File: src/rtl/sysid_start_delay.sv
// Post-reset delay timer: counts the cycles spent in WAIT and flags the last one
// so the checker leaves WAIT exactly START_DELAY cycles after reset release.
module sysid_start_delay #(
  parameter int START_DELAY = 16
) (
  input  logic clock,
  input  logic reset,
  input  logic en,
  output logic expired
);

  localparam int            W    = (START_DELAY > 1) ? $clog2(START_DELAY) : 1;
  localparam logic [W-1:0]  LAST = W'(START_DELAY - 1);

  logic [W-1:0] cnt;

  // NOTE: state registers use non-blocking assignments so every flop samples
  // pre-edge values regardless of process evaluation order.
  always_ff @(posedge clock or posedge reset) begin
    if (reset) begin
      cnt <= '0;
    end else if (!en) begin
      cnt <= '0;
    end else if (!expired) begin
      cnt <= cnt + 1'b1;
    end
  end

  assign expired = en && (cnt == LAST);

endmodule

File: config.mk
export PLATFORM = ihp-sg13g2
export DESIGN_NAME = sysid_start_delay
export DESIGN_NICKNAME = d
export VERILOG_FILES = /design/src/rtl/sysid_start_delay.sv
export SDC_FILE = /design/constraint.sdc
export NUM_CORES = 1
export LEC_CHECK = 0
export BUFFER_PORTS_ARGS = -buffer_cell sg13g2_buf_2
export CORE_AREA = 20 20 83 86
export DETAILED_ROUTE_END_ITERATION = 12
export DIE_AREA = 0 0 103 106
export HOLD_SLACK_MARGIN = 0.03
export PLACE_DENSITY = 0.3
export SLEW_MARGIN = 0
export SYNTH_ARGS = -nofsm -noshare
export SYNTH_HDL_FRONTEND = slang
export SYNTH_SLANG_ARGS = --single-unit
File: constraint.sdc
create_clock -name clock -period 0.8 [get_ports clock]
set_input_delay 0.24 -clock clock [delete_from_list [all_inputs] [get_ports clock]]
set_output_delay 0.24 -clock clock [all_outputs]
set_load 0.02 [all_outputs]
---- Yosys cells after proc, flatten, opt, wreduce, memory -nomap -nowiden ----
Cells that the tools add are included.
word-level totals
  register bits after elaboration ......... 4
  input port bits ......................... 3
  output and inout port bits .............. 1
  logic and storage cells ................. 7
operators by class
  $add $sub $neg .......................... 1
  equality and inequality tests ........... 2
  mux-type cells .......................... 2
  reductions and logical operators ........ 1
operator list
  cell                                                            number
  4-bit two-way mux                                               2
  4-bit by 1-bit adder with 4-bit output (second input constant)  1
  4-bit == test (second input constant)                           1
  2-bit != test (second input constant)                           1
  1-bit logical AND                                               1

---- Longest topological paths before layout ----
Gate-level depths: netlist (run 1).
  depth in word-level cells ............... 4
  gate-level depth with buffers ........... 3
  gate-level depth less buffers ........... 3

---- Least setup slack after synthesis (run 1) ----
OpenSTA, ideal clock, no wires.
  path kind ............................... register -> output
  start ................................... reg cnt[1]
  end ..................................... out expired
  arrival ................................. 0.512 ns
  data required time ...................... 0.560 ns
  path slack .............................. 0.048 ns
  cell stages (with the launch flop) ...... 3
  cells stage by stage .................... dfrbpq_1 -> and2_2 -> and4_1
between the ends
  longest elaborated chain between the ends .. 2
RTL lines
  what                      RTL line  text
  start: declaration        15        logic [W-1:0] cnt;
  start signal: assignment  25        cnt <= cnt + 1'b1;
  4-bit == test             29        assign expired = en && (cnt == LAST);
  1-bit logical AND         29
  end: declaration          9         output logic expired
No other way between the ends.

---- Final worst setup path (run 1) ----
Same ends and word-level chain as after synthesis.

==> results.md, run 1 <==
- Unique cell type count in the Yosys netlist: 12
- Initial antenna violation count: 0
- Syn Nets: 21
- Routed wire length: 617 microns
- Cells after Synth: 18
- CTS Buf Count: 3
- Sw frac: 0.165
- Die height: between 100 and 150 microns
- DRT antenna net count: 0
- Die Width: 103 microns
- RSZ-0062 raised after global routing: yes
- Crit Path Category: reg -> out
- Failing checks: negative setup slack
- Largest register FFs: 4
- Status: finished, violations left
- Final hold violation count: 0
- Fin Hold WS: 319 ps
- WHS Endpoint: cnt[3]
- Power after layout: approximately 440 uW
- DP Worst Slack: 7.11 ps
- Total Routing Usage GR: 0.0104
- CTS clk-pin slew, worst paths: ~30 ps
- Clk pwr share: 0.293
- Tap cells: 0
- Routed wire length on Metal3: 353 microns
- Hold crit path type: reg -> reg
- Worst Hold Launch: cnt[3]
- Hold Path Depth: 2
- Final slew viol count: 0
- Final routed DRC violation total: 0
- Tcrit/Tclk final: 1.16
- Metal4 wire len: 2 microns
- R2R depth: 4
- Vias in the first global route: 174
- Final WS setup: -125 ps
- Sequential share of the synthesized area: 0.597
- Biggest regs: cnt x4
- Drt pass-1 iters: 2
- CP Max Fanout: 2
- ANT cells: 0
- Highest metal used: Metal4
- Endpoints failing setup: 1
- Reg-to-reg startpoint: cnt[1]
- Peak supply drop: ~1500 uV
- Syn Area/Cell: 18.2 sq um
- Number of H-tree levels: 1
- CTS tree: built
- Share of layout cells above drive strength 1: 0.233
- Reg power frac: 0.642
- Mapped Area: around 330 sq um
- Shortest period the worst path allows: 925 ps
- Ports: 4
- Worst path arrival time: around 690 ps
- I/O Buffers: 3
- Nets: 35
- Worst r2r dst: cnt[2]
- Critical path startpoint category: register
- Fmax: 1080 MHz
- Max-fanout violation count: 0
- DR iter-0 viols: 12
- Drt via density: approximately 5.5
- Max_slew headroom: 0.952
- First-pass GRT wire length: between 1 and 1.5 mm
- Gpl congestion: 0.458
- Power per cell area: about 1000 mW/mm^2
- Worst-Margin Slew: 120 ps
- Total core area: 0.00377 sq mm
- Wire per inst: 20.6 microns
- Number of max-cap violations: 0
- Post-route setup TNS: -125 ps
- Internal: about 370 uW
- Initial Utilization: 0.0870
- Overflow after GRT: 0
- Seq cells post-synth: 4
- Core Rows: 16
- Synth warn: 1
- Worst-skew pair later-pin latency: 140 ps
- Leakage: ~0.21 uW
- HPWL after DPL: between 400 and 500 microns
- Internal reg-to-reg setup slack: 60 ps
- Power share of the combinational group: 0.064
- Worst Setup End Kind: output port
- CP required: 560 ps
- Final Skew: around 3.3 ps
- Routed vias: about 170
- Largest Register: cnt
- Routed length on Metal2: approximately 260 microns
- Clk root buf: buf_2
- Die area: around 0.011 sq mm
- Clock sinks: 4
- P&R area growth vs syn: 34.3%
- Deepest clock path buffer count: 2
- Largest net degree at the start of global routing: 6
- Sw Pwr: between 70 and 80 uW
cell usage after synthesis:
master,instances,share of area
nor2_1,1,0.022
nand3_1,1,0.028
dfrbpq_1,4,0.60
o21ai_1,1,0.028
nand2b_1,1,0.028
and2_1,1,0.028
nand2_1,1,0.022
inv_1,2,0.033
and4_1,1,0.044
mux2_1,1,0.055
and2_2,1,0.033
a21oi_1,3,0.083
cell families after synthesis:
kind of cell / share of synthesized area
AND/OR/NAND/NOR: 0.204
multiplexers: 0.0552
flip-flops: 0.597
buffers and inverters: 0.0331
AO/OA/AOI/OAI: 0.110
critical path: stages, from the launching register on:
cell and delay (ps):
dfrbpq_1 180, and2_2 110, and4_1 170, buf_8 90
placed cells by master, fill, tap and decap left out:
master    netlist  final
nand2b_1        1      1
and2_2          1      1
and2_1          1      1
nor2_1          1      1
buf_1           0      6
nand2_1         1      1
and4_1          1      1
buf_2           0      5
dfrbpq_1        4      4
inv_1           2      2
mux2_1          1      1
o21ai_1         1      1
buf_8           0      1
a21oi_1         3      3
nand3_1         1      1
routing by layer:
metal / up-vias / GRT usage
Metal1: 90 / -
Metal2: 73 / 0.0202
Metal3: 2 / 0.0211
Metal4: 0 / 0
Metal5: - / 0
worst max-delay path by stage:
stage	start	to	cells past startpoint	slack, ps
after CTS	cnt[1]	expired	3	-140
after global placement	en	expired	3	10
final	cnt[1]	expired	3	-130
after detailed placement	en	expired	3	7
after global routing	cnt[1]	expired	3	-180
after floorplan	cnt[1]	expired	2	50
area by class of cell:
type	count	area (sq um)
fill	293	3330
sequential	4	196
multi-input combinational	12	122
timing repair buffer	9	85.3
clock buffer	3	27.2
inverter	2	10.9
what timing repair did:
| action | 4_1_cts | 5_1_grt |
|---|---|---|
| gates resized for setup | 1 | 0 |
| setup buffers | 1 | 0 |
| pin swaps | 2 | 0 |
| hold buffers | 0 | 0 |
| endpoints found under the setup margin | 1 | 1 |
per-stage QoR:
stage	area, sq um	cells	utilization
2_1_floorplan	328	18	-
3_3_place_gp	392	26	0.104
3_5_place_dp	392	26	0.104
4_1_cts	441	30	0.117
5_1_grt	441	30	0.117
6_report	441	30	0.117
power by group through the flow:
stage / logic (uW) / clock network (uW) / registers [uW]
6_report: 28.5 / 130 / 285
5_1_grt: 33.1 / 146 / 285
4_1_cts: 28.5 / 136 / 285
3_5_place_dp: 26.6 / 0 / 287
3_3_place_gp: 26.8 / 0 / 287
2_1_floorplan: 11.9 / 0 / 289
Power figures use the tool's default switching activity.
==> run 2, diff against run 1 <==
- CTS_CLUSTER_SIZE: unset -> 7
- MAX_ROUTING_LAYER: unset -> Metal4
- SKIP_CTS_REPAIR_TIMING: unset -> 1
==> run 2 against run 1 <==
- the flow still finishes with violations (negative setup slack)
- final cell count is the same
- largest power group unchanged
- die area is the same
- worst setup slack lost 3.1 ps
- sequential share of layout area grew 0.23 points
- largest cell class unchanged
- global-route usage grew 0.37 points
- non-clock buffer count is the same
- critical path depth is the same
- first-iteration DRC count grew 25%
==> results.md, run 2 (synthesis gave the netlist of run 1 again) <==
- Worst r2r dst: cnt[2] (unchanged)
- Clk root buf: buf_2 (unchanged)
- Power after layout: 444 uW (was 443 uW)
- Die height: 106 microns (unchanged)
- Vias in the first global route: 174 (unchanged)
- Overflow after GRT: 0 (unchanged)
- Shortest period the worst path allows: 928 ps (was 925 ps)
- Total core area: 0.00377 sq mm (unchanged)
- Total Routing Usage GR: 0.0141 (was 0.0104)
- Worst-Margin Slew: 120 ps (about the same)
- Largest net degree at the start of global routing: 6 (unchanged)
- Fmax: 1080 MHz (about the same)
- Sw Pwr: 73.3 uW (was 73.2 uW)
- CP required: 560 ps (about the same)
- Largest register FFs: 4 (unchanged)
- Sequential Area: 198 sq um (was 196 sq um)
- DRT antenna net count: 0 (unchanged)
- Final Skew: 3.29 ps (about the same)
- CP Max Fanout: 2 (unchanged)
- Power per cell area: 1000 mW/mm^2 (about the same)
- CP endpoint: expired (unchanged)
- Failing checks: negative setup slack (unchanged)
- Largest Register: cnt (unchanged)
- Drt pass-1 iters: 2 (unchanged)
- Nets: 35 (unchanged)
- Internal: 371 uW (was 370 uW)
- Final WS setup: -128 ps (was -125 ps)
- Final Util: 0.117 (about the same)
- Hold crit path type: reg -> reg (unchanged)
- Worst-skew pair later-pin latency: 140 ps (about the same)
- Reg-to-reg startpoint: cnt[1] (unchanged)
- Crit Path Category: reg -> out (unchanged)
- Max-fanout violation count: 0 (unchanged)
- Commonest non-fill, non-tap cell in the layout: buf_1 (unchanged)
- Number of H-tree levels: 1 (unchanged)
- Routed wire length: 593 microns (was 617 microns)
- Clock sinks: 4 (unchanged)
- Fillers: 291 (was 293)
- Worst path arrival time: 690 ps (about the same)
- Largest stage delay on the critical path: 190 ps (was 180 ps)
- Power share of the combinational group: 0.064 (about the same)
- I/O Buffers: 3 (unchanged)
- Worst setup path start: cnt[1] (unchanged)
- Slowest cell on the critical path: dfrbpq_2 (was dfrbpq_1)
- Status: finished, violations left (unchanged)
- Metal4 wire len: 2 microns (unchanged)
- Clk pwr share: 0.293 (about the same)
- P&R area growth vs syn: 34.8% (was 34.3%)
- Max_slew headroom: 0.952 (about the same)
- Initial Utilization: 0.0870 (unchanged)
- R2R depth: 4 (unchanged)
- Die Width: 103 microns (unchanged)
- ANT cells: 0 (unchanged)
- Biggest regs: cnt x4 (unchanged)
- First-pass GRT wire length: 1.00 mm (was 1.07 mm)
- Ports: 4 (unchanged)
- Gpl congestion: 0.567 (was 0.458)
- Routed wire length on Metal3: 353 microns (unchanged)
- HPWL after DPL: 453 microns (unchanged)
- Routed vias: 161 (was 165)
- CTS clk-pin slew, worst paths: 30 ps (about the same)
- CTS tree: built (unchanged)
- DR iter-0 viols: 15 (was 12)
- Core Rows: 16 (unchanged)
- Final slew viol count: 0 (unchanged)
- Deepest clock path buffer count: 2 (unchanged)
- Endpoints failing setup: 1 (unchanged)
- Drt via density: 5.37 (was 5.50)
- RSZ-0062 raised after global routing: yes (unchanged)
- Routed length on Metal2: 237 microns (was 262 microns)
- Internal reg-to-reg setup slack: 60 ps (about the same)
- Share of layout cells above drive strength 1: 0.267 (was 0.233)
- Final hold violation count: 0 (unchanged)
- CTS Buf Count: 3 (unchanged)
- Worst Setup End Kind: output port (unchanged)
- Tap cells: 0 (unchanged)
- Area of the multi-input gates: 122 sq um (unchanged)
- Number of max-cap violations: 0 (unchanged)
- Initial antenna violation count: 0 (unchanged)
- Crit path cell chain: and2_2 -> and4_1 -> buf_8 (unchanged)
- Die area: 0.0109 sq mm (unchanged)
- Leakage: 0.208 uW (about the same)
- Reg power frac: 0.643 (was 0.642)
- Peak supply drop: 1460 uV (was 1520 uV)
- Post-route setup TNS: -128 ps (was -125 ps)
- Tcrit/Tclk final: 1.16 (about the same)
- Most frequent cells in the layout: buf_1 (6), buf_2 (5), a21oi_1 (3), dfrbpq_1 (3), inv_1 (2) (was buf_1 (6), buf_2 (5), dfrbpq_1 (4))
- Wire per inst: 19.8 microns (was 20.6 microns)
- Sw frac: 0.165 (about the same)
- Critical path startpoint category: register (unchanged)
- Final routed DRC violation total: 0 (unchanged)
## run 2: cell count changes in the layout (fill, tap and decap cells not counted)
cell	change
dfrbpq_1	-1
dfrbpq_2	+1
## run 2: power groups by stage
stage | clock [uW] | sequential [uW] | combinational (uW)
after CTS | 136 | 285 | 26.9
after floorplan | 0 | 289 | 11.9
after global placement | 0 | 287 | 26.8
final | 130 | 286 | 28.5
after global routing | 146 | 287 | 32.7
after detailed placement | 0 | 287 | 26.6
## run 2: worst max-delay path, delay by kind of cell, from the launching register on
family | cells | cell delay (ps)
DFF | 1 | 190
and+or+nand+nor | 2 | 270
buffers and inverters | 1 | 90
## run 2: per-stage QoR
stage                     setup slack (ps)  hold WS (ps)  instance area [sq um]  cells
after floorplan                       48.0           260                    328     18
after global placement                10.9           320                    392     26
after detailed placement              7.11           314                    392     26
after CTS                             -151           323                    419     29
after global routing                  -176           342                    443     30
final                                 -128           319                    443     30
## run 2: layout make-up
type	count	area share
flip-flops and latches	4	0.447
multi-input cells	12	0.275
repair buffers	9	0.193
clock buffers	3	0.0615
inverters	2	0.0246
## run 2: worst min-delay path by stage
stage               cells past startpoint   start      to
global placement                        2  cnt[3]  cnt[1]
detailed placement                      2  cnt[3]  cnt[3]
floorplan                               1  cnt[0]  cnt[0]
CTS                                     2  cnt[3]  cnt[3]
global route                            2  cnt[3]  cnt[3]
finish                                  2  cnt[3]  cnt[3]
## run 2: routing by layer
metal   share of wire  vias up  GRT usage
Metal5              0        -          -
Metal3           0.60        2     0.0217
Metal2           0.40       71     0.0175
Metal1              -       88          -
Metal4         0.0034        0          0
==> run 3, diff against run 2 <==
- CAP_MARGIN: unset -> 10
- CTS_BUF_LIST: unset -> sg13g2_buf_16
==> run 3 against run 2 <==
- cell area up 23%
- utilization increased by 2.7 points
- non-clock buffer count fell by 1
- worst hold slack worse by 3.6 ps
- critical path depth unchanged
- wire length fell by 3.2%
- power is 120% higher
- sequential share of layout area down 8.3 points
- the flow still finishes with violations (negative setup slack)
- clock-buffer cell count unchanged
- register-to-register slack about the same
- largest power group is now clock
- worst setup slack improved by 39 ps
==> results.md, run 3 (synthesis gave the netlist of run 1 again) <==
- Status: finished, violations left (unchanged)
- Failing checks: negative setup slack (unchanged)
- Deepest clock path buffer count: 2 (unchanged)
- Power per cell area: 1770 mW/mm^2 (was 1000 mW/mm^2)
- DP Worst Slack: 7.11 ps (unchanged)
- Initial antenna violation count: 0 (unchanged)
- Die height: 106 microns (unchanged)
- Post-route setup TNS: -89.0 ps (was -128 ps)
- I/O Buffers: 3 (unchanged)
- Number of max-cap violations: 0 (unchanged)
- Core Rows: 16 (unchanged)
- Worst path arrival time: 650 ps (was 690 ps)
- Largest net degree at the start of global routing: 6 (unchanged)
- CTS Buf Count: 3 (unchanged)
- Hold Path Depth: 2 (unchanged)
- R2R depth: 4 (unchanged)
- Die area: 0.0109 sq mm (unchanged)
- Total core area: 0.00377 sq mm (unchanged)
- Drt via density: 5.41 (was 5.37)
- Most frequent cells in the layout: buf_1 (5), a21oi_1 (3), buf_16 (3), dfrbpq_1 (3) (was buf_1 (6), buf_2 (5), a21oi_1 (3), dfrbpq_1 (3), inv_1 (2))
- CP Max Fanout: 2 (unchanged)
- Power after layout: 963 uW (was 444 uW)
- Peak supply drop: 2190 uV (was 1460 uV)
- Internal reg-to-reg setup slack: 70 ps (was 60 ps)
- DRT antenna net count: 0 (unchanged)
- Endpoints failing setup: 1 (unchanged)
- Largest Register: cnt (unchanged)
- Gpl congestion: 0.567 (unchanged)
- P&R area growth vs syn: 65.7% (was 34.8%)
- Ports: 4 (unchanged)
- Area of the multi-input gates: 122 sq um (unchanged)
- Worst-Margin Slew: 118 ps (was 120 ps)
- Sequential Area: 198 sq um (unchanged)
- Final Util: 0.144 (was 0.117)
- Number of H-tree levels: 1 (unchanged)
- Routed wire length: 574 microns (was 593 microns)
- Clk root buf: buf_16 (was buf_2)
- Tcrit/Tclk final: 1.11 (was 1.16)
- Fillers: 281 (was 291)
- RSZ-0062 raised after global routing: yes (unchanged)
- Final WS setup: -89.0 ps (was -128 ps)
- Tap cells: 0 (unchanged)
- ANT cells: 0 (unchanged)
- Final hold violation count: 0 (unchanged)
- Routed vias: 157 (was 161)
- Final routed DRC violation total: 0 (unchanged)
- Clock sinks: 4 (unchanged)
- Critical path startpoint category: register (unchanged)
- Final Skew: 0.433 ps (was 3.29 ps)
- Drt pass-1 iters: 2 (unchanged)
- Die Width: 103 microns (unchanged)
- Final slew viol count: 0 (unchanged)
- CTS tree: built (unchanged)
- Hold crit path type: reg -> reg (unchanged)
- Wire per inst: 19.8 microns (about the same)
- Share of layout cells above drive strength 1: 0.276 (was 0.267)
- Worst-skew pair later-pin latency: 120 ps (was 140 ps)
- Biggest regs: cnt x4 (unchanged)
- Shortest period the worst path allows: 889 ps (was 928 ps)
- Max-fanout violation count: 0 (unchanged)
- Largest register FFs: 4 (unchanged)
- Max_slew headroom: 0.953 (was 0.952)
- Crit Path Category: reg -> out (unchanged)
- DR iter-0 viols: 24 (was 15)
- CP required: 560 ps (about the same)
- Vias in the first global route: 177 (was 174)
- Total Routing Usage GR: 0.0135 (was 0.0141)
- Commonest non-fill, non-tap cell in the layout: buf_1 (unchanged)
- Initial Utilization: 0.0870 (unchanged)
- Leakage: 0.206 uW (was 0.208 uW)
- Worst Setup End Kind: output port (unchanged)
- Fmax: 1120 MHz (was 1080 MHz)
- Nets: 34 (was 35)
- Overflow after GRT: 0 (unchanged)
- HPWL after DPL: 453 microns (unchanged)
- CTS clk-pin slew, worst paths: 20 ps (was 30 ps)
- First-pass GRT wire length: 1.01 mm (was 1.00 mm)
## run 3: changes by cell type in the layout (fill, tap and decap cells not counted), sizes merged
| cell | before | now |
|---|---|---|
| buf | 12 | 11 |
## run 3: power breakdown
| group | switching [uW] | internal [uW] |
|---|---|---|
| logic | 13.4 | 13.4 |
| clock network | 106 | 543 |
| registers | 2.68 | 284 |
| total | 122 | 841 |
## run 3: worst paths after layout
path	end	startpoint
setup / recovery	expired	cnt[0]
max in group asynchronous	cnt[0]	reset
hold / removal	cnt[3]	cnt[3]
hold reg to reg	cnt[3]	cnt[3]
min in group asynchronous	cnt[1]	reset
setup reg to reg	cnt[2]	cnt[0]
## run 3: critical path: stages (launching register included)
cell,delay [ps]
dfrbpq_1,170
and2_2,110
and4_1,170
buf_8,90
## run 3: per-stage QoR
| step | cell area [sq um] | cells | hold slack, ps |
|---|---|---|---|
| floorplan | 328 | 18 | 260 |
| global placement | 392 | 26 | 320 |
| detailed placement | 392 | 26 | 314 |
| CTS | 528 | 29 | 319 |
| global route | 544 | 29 | 337 |
| finish | 544 | 29 | 315 |
## run 3: cell type report
cell class,instances,share of cell area
clock buffers,3,0.250
flip-flops and latches,4,0.363
inverters,2,0.0200
multi-input cells,12,0.223
repair buffers,8,0.143
## run 3: per-layer routing
layer | track usage | routed length, microns
Metal2 | 0.0170 | 238
Metal3 | 0.0207 | 328
Metal4 | 0 | 7
Metal5 | - | 0
